## src/rtl/soma_serial_ctrl_pkg.sv

```systemverilog
// Shared types for the bit-serial adder controller.
package soma_serial_ctrl_pkg;

  typedef enum logic [1:0] {
    ST_IDLE = 2'd0,
    ST_RUN  = 2'd1,
    ST_DONE = 2'd2
  } state_t;

endpackage

```

## src/rtl/soma_completo_1bit.sv

```systemverilog
// 1-bit full adder built from two half-adder cells and an OR on the carries.
module soma_meio_1bit (
  input  logic a,
  input  logic b,
  output logic sum,
  output logic carry
);
  assign sum   = a ^ b;
  assign carry = a & b;
endmodule

module soma_completo_1bit (
  input  logic a,
  input  logic b,
  input  logic cin,
  output logic sum,
  output logic carry
);
  logic s1, c1, c2;

  soma_meio_1bit u_ha0 (.a(a),  .b(b),   .sum(s1),  .carry(c1));
  soma_meio_1bit u_ha1 (.a(s1), .b(cin), .sum(sum), .carry(c2));

  assign carry = c1 | c2;
endmodule

```

## src/rtl/soma_serial_ctrl.sv

```systemverilog
// Bit-serial adder sequencer: one shared full adder, one bit per clock, LSB first,
// with a start/busy/done handshake.
module soma_serial_ctrl
  import soma_serial_ctrl_pkg::*;
#(
  parameter int WIDTH = 8,
  parameter int CNT_W = $clog2(WIDTH + 1)
) (
  input  logic             clk,
  input  logic             rst,
  input  logic             start,
  input  logic [WIDTH-1:0] a,
  input  logic [WIDTH-1:0] b,
  input  logic             cin,
  output logic             busy,
  output logic             done,
  output logic [WIDTH-1:0] sum,
  output logic             carry_out
);

  state_t             state_q, state_d;
  logic [WIDTH-1:0]   a_sr_q, a_sr_d;
  logic [WIDTH-1:0]   b_sr_q, b_sr_d;
  logic [WIDTH-1:0]   sum_sr_q, sum_sr_d;
  logic [CNT_W-1:0]   cnt_q, cnt_d;
  logic               carry_q, carry_d;
  logic [WIDTH-1:0]   sum_q, sum_d;
  logic               carry_out_q, carry_out_d;
  logic               busy_q, busy_d;
  logic               done_q, done_d;
  logic               fa_s, fa_c;

  soma_completo_1bit u_fa (
    .a     (a_sr_q[0]),
    .b     (b_sr_q[0]),
    .cin   (carry_q),
    .sum   (fa_s),
    .carry (fa_c)
  );

  always_comb begin
    state_d     = state_q;
    a_sr_d      = a_sr_q;
    b_sr_d      = b_sr_q;
    sum_sr_d    = sum_sr_q;
    cnt_d       = cnt_q;
    carry_d     = carry_q;
    sum_d       = sum_q;
    carry_out_d = carry_out_q;

    case (state_q)
      ST_RUN: begin
        a_sr_d   = a_sr_q >> 1;
        b_sr_d   = b_sr_q >> 1;
        sum_sr_d = {fa_s, sum_sr_q[WIDTH-1:1]};
        carry_d  = fa_c;
        cnt_d    = cnt_q + CNT_W'(1);
        if (cnt_q == CNT_W'(WIDTH - 1)) begin
          state_d     = ST_DONE;
          sum_d       = sum_sr_d;
          carry_out_d = fa_c;
        end
      end
      ST_DONE: state_d = ST_IDLE;
      // Unused encoding 2'd3 falls here and behaves as IDLE.
      default: begin
        if (start) begin
          state_d  = ST_RUN;
          a_sr_d   = a;
          b_sr_d   = b;
          carry_d  = cin;
          cnt_d    = '0;
          sum_sr_d = '0;
        end
      end
    endcase

    busy_d = (state_d != ST_IDLE);
    done_d = (state_d == ST_DONE);
  end

  always_ff @(posedge clk) begin
    if (rst) begin
      state_q     <= ST_IDLE;
      a_sr_q      <= '0;
      b_sr_q      <= '0;
      sum_sr_q    <= '0;
      cnt_q       <= '0;
      carry_q     <= 1'b0;
      sum_q       <= '0;
      carry_out_q <= 1'b0;
      busy_q      <= 1'b0;
      done_q      <= 1'b0;
    end else begin
      state_q     <= state_d;
      a_sr_q      <= a_sr_d;
      b_sr_q      <= b_sr_d;
      sum_sr_q    <= sum_sr_d;
      cnt_q       <= cnt_d;
      carry_q     <= carry_d;
      sum_q       <= sum_d;
      carry_out_q <= carry_out_d;
      busy_q      <= busy_d;
      done_q      <= done_d;
    end
  end

  assign busy      = busy_q;
  assign done      = done_q;
  assign sum       = sum_q;
  assign carry_out = carry_out_q;

endmodule

```

## config.mk

```make
export PLATFORM = asap7
export DESIGN_NAME = soma_serial_ctrl
export DESIGN_NICKNAME = d
export VERILOG_FILES = /design/src/rtl/soma_serial_ctrl_pkg.sv /design/src/rtl/soma_completo_1bit.sv /design/src/rtl/soma_serial_ctrl.sv
export SDC_FILE = /design/constraint.sdc
export NUM_CORES = 1
export LEC_CHECK = 0
export BUFFER_PORTS_ARGS = -buffer_cell BUFx4_ASAP7_75t_R
export CAP_MARGIN = 10
export CORE_MARGIN = 1
export CORE_UTILIZATION = 57
export CORNER = TC
export DETAILED_ROUTE_END_ITERATION = 8
export PLACE_DENSITY = 0.81
export SETUP_SLACK_MARGIN = 2.0
export SLEW_MARGIN = 20
export SYNTH_ARGS = -nofsm -noshare
export SYNTH_HDL_FRONTEND = slang
export SYNTH_SLANG_ARGS = --single-unit
```

## constraint.sdc

```tcl
# times in ps, capacitances in fF
create_clock -name clk -period 260 [get_ports clk]
set_input_delay 39 -clock clk [delete_from_list [all_inputs] [get_ports clk]]
set_output_delay 39 -clock clk [all_outputs]
set_load 3 [all_outputs]
```

==> results.yml, run 1 <==
drt:
  drt_iter0_drc: 25
  dr.pass1.iters: 3
  ant_nets: 0
  drc: 0
  routed_wl_um: 479
  vias: 1857
  vias_per_cell: 6.73
  wl_per_cell_um: 1.74
sta:
  drv_slew: 0
  skew_ps: 5.30
  rsz0062_at_grt: "true"
  finalWorstSetupSlack_ps: 9.17
  clock.fmax_ghz: 3.99
  min_period_ps: 251
  setup_viol: 0
  timing.final.crit_share: 0.965
  slew_headroom: 0.677
  setup_tns_ps: 0
  hold_viol: 0
  worst_pin_slew_ps: 103
yosys:
  ys_seq_elements: 41
  postSynth.asyncResetShare: 0
  syn-num-nets: 212
  seq_area_frac_synth: 0.444
  synthFlopType: "DFFHQNx1"
  yosys_warnings: 1
  synth_area_um2: 26.9
  syn_avg_cell_area_um2: 0.141
  ys_types: 23
  synthCells: 191
power:
  pwr-share-seq: 0.563
  power.share.switching: 0.267
  leakagePower_nw: 27.7
  ir_drop_v: 0.00310
  power_density_nw_per_um2: 11100
  pwr-share-comb: 0.152
  p_clk_frac: 0.286
  p_sw_uw: 94.9
  p_int_uw: 260
floorplan:
  core.rowCount: 25
  die-area_um2: 78.7
  die_x_um: 8.87
  initial_core_util: 0.586
  core_area_um2: 45.9
  fp.dieH_um: 8.87
  io_pins: 31
placement:
  dp_hpwl_um: 346
  post-place-ws_ps: 10.4
  place.gp.congestion: 0.485
  numPortBuffers: 30
cts:
  cts_max_path_buffers: 2
  cts_tree: "done"
  clk_latency_ps: 54
  htree_levels: 2
  cts_made_buffers: 5
  clock-sinks: 41
  cts-root-buf: "BUFx2"
  clk_pin_slew_ps: 38
cells_and_area:
  drive_gt1_frac: 0.389
  fillers: 249
  fin_nets: 246
  area_delta_synth_final_pct: 19.1
  n_antenna_cell: 0
global_routing:
  grt-ovfl-total: 0
  grt_pass1_vias: 1839
  grt_start_max_net_pins: 23
  track_usage: 0.0802
  grt_pass1_wl_um: 800
critical_path:
  arrival_ps: 290
  crit_type: "flip-flop to flip-flop"
  timing.critical_path.to_type: "flip-flop"
  cp_data_required_time_ps: 299
  crit_path_max_fanout: 22
  worstSetupStartpointType: "flip-flop"
hold_path:
  hold_class: "primary input to flip-flop"
outcome:
  status: "complete, no violations"
run:
  max-cap-violations: 0
cell type report:
cell class	instances	area (um^2)	share of cell area
repair buffers	42	4.17	0.130
well taps	50	1.46	0.0455
flip-flops and latches	41	12.0	0.373
inverters	28	1.27	0.0396
multi-input cells	107	12.5	0.390
clock buffers	6	0.569	0.0177
clock inverters	2	0.146	0.00455
state kept, by name (all words and copies together) (netlist names):
signal     flops
busy           1
cnt_q          4
a_sr_q         8
sum_sr_q       7
carry_out      1
sum            8
state_q        2
carry_q        1
done           1
b_sr_q         8
cells in the mapped netlist, drive strengths merged (4+ instances only):
cell	number	share of area
AND3	5	0.016
AO32	7	0.030
AOI211	14	0.091
BUF	15	0.047
DFFHQN	41	0.44
INV	28	0.047
NAND2	12	0.039
NOR2	8	0.026
OA21	5	0.019
OA211	25	0.11
OAI21	15	0.065
OR3	4	0.013
worst max-delay path: stages, from the launching register on:
cell and delay [ps]:
DFFHQNx1 71, INVx1 36, MAJx3 61, OA211x2 49, AOI211x1 16
timing repair:
| action | 4_1_cts | 5_1_grt |
|---|---|---|
| hold buffers | 0 | 0 |
| gates resized for setup | 0 | 2 |
| endpoints found under the setup margin | 0 | 15 |
| setup buffers | 0 | 1 |
power by group through the flow:
stage | Combinational, mW | Clock (mW) | Sequential (mW)
after floorplan | 0.0397 | 0 | 0.208
after global placement | 0.0523 | 0 | 0.208
after detailed placement | 0.0533 | 0 | 0.208
after CTS | 0.0536 | 0.102 | 0.200
after global routing | 0.0564 | 0.107 | 0.200
final | 0.0538 | 0.101 | 0.200
metal layers:
metal / routed length (um) / GRT usage / vias to the layer above
M7: 0 / 0 / -
M5: 23 / 0.0327 / 0
M6: 0 / 0 / 0
M2: 179 / 0.166 / 1010
M1: - / - / 732
M3: 242 / 0.163 / 92
M4: 34 / 0.0285 / 23
placed cells by master (no fill, tap or decap), types with 4 or more instances in the layout:
master | Yosys | final
AND3x1 | 5 | 5
OA211x2 | 25 | 25
NAND2x1 | 12 | 11
AO32x1 | 7 | 7
OR3x1 | 4 | 4
DFFHQNx1 | 41 | 41
BUFx4 | 0 | 30
NOR2x1 | 8 | 8
OA21x2 | 5 | 5
AOI211x1 | 14 | 14
OAI21x1 | 15 | 15
INVx1 | 27 | 27
BUFx2 | 9 | 5
BUFx3 | 4 | 11
through the flow:
| step | power, mW | util | hold WS [ps] | instance area, um^2 | cells |
|---|---|---|---|---|---|
| 5_1_grt | 0.363 | 0.698 | 12.6 | 32.1 | 276 |
| 3_3_place_gp | 0.260 | 0.678 | 57.1 | 31.1 | 267 |
| 6_report | 0.355 | 0.698 | 15.1 | 32.1 | 276 |
| 2_1_floorplan | 0.247 | - | 51.8 | 26.9 | 191 |
| 4_1_cts | 0.356 | 0.693 | 14.0 | 31.8 | 275 |
| 3_5_place_dp | 0.262 | 0.678 | 57.2 | 31.1 | 267 |
final timing paths:
kind	depth (start not counted)	startpoint	slack, ps	end
max	4	state_q[0]	9	a_sr_q[4]
min	3	start	15	state_q[1]
max reg2reg	4	state_q[0]	9	a_sr_q[4]
min reg2reg	1	b_sr_q[3]	57	b_sr_q[3]
logic make-up (layout without fill, tap and decap cells):
group	after synthesis	after routing	share of synthesized area
DFF	41	41	0.444
and+or+nand+nor	34	34	0.114
buffers and inverters	43	78	0.0943
AOI/OAI and AO/OA	70	70	0.330
adders and majority gates	3	3	0.0173
(Power assumes the default switching activity.)
==> run 2, diff against run 1 <==
--- a/config.mk
+++ b/config.mk
@@ -7,10 +7,11 @@
 export LEC_CHECK = 0
 export BUFFER_PORTS_ARGS = -buffer_cell BUFx4_ASAP7_75t_R
 export CAP_MARGIN = 10
-export CORE_MARGIN = 1
+export CORE_MARGIN = 3
 export CORE_UTILIZATION = 57
 export CORNER = TC
 export DETAILED_ROUTE_END_ITERATION = 8
+export GPL_TIMING_DRIVEN = 0
 export PLACE_DENSITY = 0.81
 export SETUP_SLACK_MARGIN = 2.0
 export SLEW_MARGIN = 20
==> run 2 against run 1 <==
Against the previous run: wire length up 13%; worst setup slack gained 0.33 ps; power decreased by 2.5%; hold slack better by 1.9 ps; global-route usage fell by 4.0 points; first-iteration DRC count increased to 2.6 times the previous value; die area increased by 110%.
==> results.yml, run 2 (synthesized netlist as in run 1, its figures left out) <==
sta:
  clock.fmax_ghz: 3.99
  setup_viol: 0
  drv_slew: 0
  rsz0062_at_grt: "false"
  skew_ps: 4.83
  slew_headroom: 0.800
  hold_viol: 0
  setup_tns_ps: 0
  timing.final.crit_share: 0.963
  worst_pin_slew_ps: 63.9
  min_period_ps: 250
cells_and_area:
  area_delta_synth_final_pct: 19.0
  layout_commonest_cell: "DFFHQNx1"
  fin_nets: 250
  final_cell_mix: "DFFHQNx1 (41), BUFx4 (30), INVx1 (27)"
  n_antenna_cell: 0
  final_util: 0.727
  drive_gt1_frac: 0.390
  fillers: 245
drt:
  wl_per_cell_um: 1.95
  vias: 1864
  routed_wl_um: 539
  drc: 0
  wl_m2_um: 199
  wl_m4_um: 53
  dr.pass1.iters: 2
  wl_m3_um: 241
  vias_per_cell: 6.75
  drt_iter0_drc: 65
  ant_nets: 0
critical_path:
  worst-path-buf-inv: 1
  r2r-end: "carry_out"
  path_cells: "OR3x1 > OR4x2 > BUFx6f > NAND2x1 > OA211x2"
  cp_slowest_cell: "DFFHQNx1"
  max_stage_delay_ps: 69
  cp_data_required_time_ps: 301
  crit_start: "cnt_q[1]"
  crit_cells: 5
  crit_path_max_fanout: 10
  rrSetupSlack_ps: 10
  cpLargestDelayFamily: "simple AND/OR/NAND/NOR gates"
  timing.critical_path.to_type: "flip-flop"
  crit_path_end: "carry_out"
  worstRegToRegCells: 5
  worstSetupStartpointType: "flip-flop"
  r2r_start: "cnt_q[1]"
  crit_type: "flip-flop to flip-flop"
  arrival_ps: 291
cts:
  cts_made_buffers: 5
  clk_pin_slew_ps: 36
  clock-sinks: 41
  cts-root-buf: "BUFx2"
  cts_tree: "done"
  cts_resized: 0
  clk_latency_ps: 53
  cts_max_path_buffers: 2
  htree_levels: 2
power:
  ir_drop_v: 0.00274
  power_density_nw_per_um2: 10800
  leakagePower_nw: 27.5
global_routing:
  track_usage: 0.0403
  grt_pass1_vias: 1812
  grt-ovfl-total: 0
  grt_pass1_wl_um: 870
  grt_start_max_net_pins: 12
placement:
  dp_hpwl_um: 414
  place.gp.congestion: 0.510
  numPortBuffers: 30
floorplan:
  fp.dieH_um: 12.9
  core.rowCount: 24
  die_x_um: 12.9
  initial_core_util: 0.610
  die-area_um2: 166
  core_area_um2: 44.1
  io_pins: 31
outcome:
  status: "complete, no violations"
run:
  max-cap-violations: 0
hold_path:
  hold_class: "primary input to flip-flop"
[run 2: tightest hold or removal path, cell delays in order]
cell and delay, ps:
BUFx4 22, OR3x1 18, AOI21x1 9
[run 2: metal layers]
layer | track usage | part of all wire
M2 | 0.0823 | 0.37
M3 | 0.0718 | 0.45
M4 | 0.0233 | 0.098
M5 | 0.0208 | 0.082
M6 | 0 | 0
M7 | 0 | 0
[run 2: how the worst min path moves through the flow]
stage | start | end | slack [ps] | cells after the start
finish | start | state_q[1] | 17 | 3
global route | start | state_q[1] | 14 | 3
CTS | start | state_q[1] | 17 | 3
detailed placement | a_sr_q[2] | a_sr_q[2] | 57 | 1
global placement | b_sr_q[5] | b_sr_q[5] | 57 | 1
floorplan | start | state_q[1] | 52 | 2
[run 2: report_power, final]
group | total, mW | internal [mW] | switching (mW)
combinational | 0.0549 | 0.0271 | 0.0278
clock | 0.0915 | 0.0359 | 0.0556
sequential | 0.200 | 0.195 | 0.00489
total | 0.346 | 0.258 | 0.0883
[run 2: area by class of cell]
cell class                      count  area, um^2  area share
Multi-Input combinational cell    107        12.4       0.388
Sequential cell                    41        12.0       0.373
Timing Repair Buffer               31        3.15      0.0983
Tap cell                           48        1.40      0.0437
Buffer                             15        1.27      0.0396
Inverter                           28        1.27      0.0396
Clock buffer                        6       0.569      0.0178
[run 2: timing repair]
action	4_1_cts	5_1_grt
setup endpoints to repair	1	0
setup buffers	1	0
hold buffers	0	0
[run 2: metrics by stage]
stage / instance area [um^2] / hold slack, ps / total power [mW] / setup WS (ps) / std cells
floorplan: 26.9 / 51.8 / 0.247 / 16.1 / 191
global placement: 31.4 / 57.1 / 0.261 / 6.75 / 269
detailed placement: 31.4 / 57.2 / 0.262 / 5.23 / 269
CTS: 32.0 / 17.0 / 0.348 / 10.1 / 276
global route: 32.0 / 14.5 / 0.355 / 5.12 / 276
finish: 32.0 / 17.0 / 0.346 / 9.50 / 276
==> run 3, diff against run 2 <==
--- a/config.mk
+++ b/config.mk
@@ -5,14 +5,15 @@
 export SDC_FILE = /design/constraint.sdc
 export NUM_CORES = 1
 export LEC_CHECK = 0
+export ABC_AREA = 1
 export BUFFER_PORTS_ARGS = -buffer_cell BUFx4_ASAP7_75t_R
 export CAP_MARGIN = 10
 export CORE_MARGIN = 3
-export CORE_UTILIZATION = 57
+export CORE_UTILIZATION = 59
 export CORNER = TC
 export DETAILED_ROUTE_END_ITERATION = 8
 export GPL_TIMING_DRIVEN = 0
-export PLACE_DENSITY = 0.81
+export PLACE_DENSITY = 0.82
 export SETUP_SLACK_MARGIN = 2.0
 export SLEW_MARGIN = 20
 export SYNTH_ARGS = -nofsm -noshare
==> run 3 against run 2 <==
Against the previous run: hold slack lost 1.1 ps; worst setup slack gained 24 ps; clock power grew 6.7%; largest power group unchanged; highest routed layer unchanged.
==> results.yml, run 3 <==
outcome:
  status: "complete, no violations"
run:
  max-cap-violations: 0
yosys:
  yosysTopAreaCell: "DFFHQNx1"
  synth_area_um2: 35.0
  yosys_warnings: 1
  synth.most_common_cell: "OAI21x1"
  ys_types: 22
  syn-num-nets: 284
  synth_xor_area_frac: 0
  synth_comb_area_leader: "compound AO/OA/AOI/OAI gates"
  yosys-top-cells-count: "OAI21x1 (56), INVx1 (46), DFFHQNx1 (41), AOI21x1 (20)"
  postSynth.asyncResetShare: 0
  synthAdderAreaFrac: 0.0133
  synth_top_area_frac: 0.342
  seq_area_frac_synth: 0.342
  synthSimpleGateAreaFrac: 0.261
  synth_compound_area_frac: 0.264
  ys_seq_elements: 41
  synth.top_cells.by_area: "DFFHQNx1 (34%), OAI21x1 (19%), NOR2x2 (7.9%)"
  syn_avg_cell_area_um2: 0.133
  synthCells: 263
  synthFlopType: "DFFHQNx1"
drt:
  drc: 0
  wl_m3_um: 268
  routed.top_layer: "M5"
  ant_nets: 0
  routed_wl_um: 562
  wl_m2_um: 216
  drt_iter0_drc: 32
  wl_m4_um: 46
  dr.pass1.iters: 2
  wl_per_cell_um: 1.59
  vias: 2089
  vias_per_cell: 5.90
cts:
  postCtsHoldBufs: 0
  cts-root-buf: "BUFx2"
  htree_levels: 2
  clk_latency_ps: 54
  clk_pin_slew_ps: 38
  cts_max_path_buffers: 2
  cts_resized: 0
  cts_tree: "done"
  clock-sinks: 41
  cts_setup_buffers: 0
  cts_made_buffers: 5
global_routing:
  grt_start_max_net_pins: 13
  grt_pass1_wl_um: 984
  grt_pass1_vias: 2176
  grt-ovfl-total: 0
  track_usage: 0.0391
cells_and_area:
  drive_gt1_frac: 0.293
  area_delta_synth_final_pct: 15.1
  n_antenna_cell: 0
  final_cell_mix: "OAI21x1 (56), INVx1 (46), DFFHQNx1 (41)"
  layout_commonest_cell: "OAI21x1"
  fin_nets: 321
  finalInstanceArea_um2: 40.3
sta:
  timing.final.crit_share: 0.870
  drv_slew: 0
  min_period_ps: 226
  skew_ps: 5.24
  setup_tns_ps: 0
  setup_viol: 0
  rsz0062_at_grt: "false"
  slew_headroom: 0.652
  worst_pin_slew_ps: 111
  clock.fmax_ghz: 4.42
  hold_viol: 0
  finalWorstSetupSlack_ps: 33.7
critical_path:
  path_cells: "BUFx12f > INVx8 > NOR2x2 > NAND2x2 > OAI21x1 > AOI21x1"
  cp_slowest_cell: "DFFHQNx1"
  cp_data_required_time_ps: 300
  max_stage_delay_ps: 66
  crit_start: "state_q[1]"
  r2r_start: "state_q[1]"
  timing.critical_path.to_type: "flip-flop"
  cpLargestDelayFamily: "simple AND/OR/NAND/NOR gates"
  worstSetupStartpointType: "flip-flop"
  worst-path-buf-inv: 2
  crit_path_max_fanout: 10
  crit_type: "flip-flop to flip-flop"
  arrival_ps: 266
floorplan:
  core.rowCount: 27
  core_area_um2: 55.9
  fp.dieH_um: 13.7
  die-area_um2: 188
  io_pins: 31
  initial_core_util: 0.626
  die_x_um: 13.7
placement:
  post-place-ws_ps: 39.3
  dp_hpwl_um: 447
  place.gp.congestion: 0.518
  placed_cell_area_um2: 39.6
  numPortBuffers: 30
power:
  leakagePower_nw: 34.1
  power_density_nw_per_um2: 9620
  ir_drop_v: 0.00255
hold_path:
  hp-start: "start"
  hold_class: "primary input to flip-flop"
run 3: cells by family (layout without fill, tap and decap cells):
group | after synthesis | in the layout
AND/OR/NAND/NOR | 77 | 77
adder cells (fa/ha/maj) | 3 | 3
buffers and inverters | 62 | 99
AO/OA/AOI/OAI | 80 | 80
flip-flops | 41 | 41
run 3: layout make-up:
type	count	area [um^2]
Multi-Input combinational cell	160	18.9
Clock buffer	6	0.569
Fill cell	322	15.6
Timing Repair Buffer	30	3.06
Inverter	47	2.16
Tap cell	54	1.57
Buffer	15	2.04
Clock inverter	1	0.0729
Sequential cell	41	12.0
run 3: path summary, 6_finish.rpt:
check	to	slack, ps	cells past startpoint
worst max-delay path	sum[7]	34	6
worst min-delay path	state_q[1]	16	3
worst max register to register	sum[7]	34	6
worst min register to register	sum[1]	62	3
run 3: metrics by stage:
stage          cells  hold WS [ps]  power, mW  utilization
2_1_floorplan    263          52.2      0.284            -
3_5_place_dp     347          63.5      0.299        0.709
3_3_place_gp     347          62.8      0.298        0.709
6_report         354          15.8      0.388        0.721
4_1_cts          354          15.2      0.390        0.721
5_1_grt          354          13.1      0.399        0.721
run 3: worst reg2reg max path: cells and delay by family (launching register included):
kind            cells  stage delay [ps]
simple gates        2               73
flops               1               66
buf+inv             2               39
compound gates      2               34
run 3: per-layer routing:
| layer | vias up | GRT usage |
|---|---|---|
| M7 | - | 0 |
| M6 | 0 | 0 |
| M5 | 0 | 0.0178 |
| M4 | 23 | 0.0194 |
| M3 | 55 | 0.0747 |
| M2 | 1119 | 0.0788 |
| M1 | 892 | - |
run 3: where the power goes:
group / internal, mW / leakage, nW / switching [mW]
combinational: 0.0352 / 24.2 / 0.0548
sequential: 0.195 / 9.13 / 0.00525
clock: 0.0374 / 0.725 / 0.0602
total: 0.267 / 34.1 / 0.120
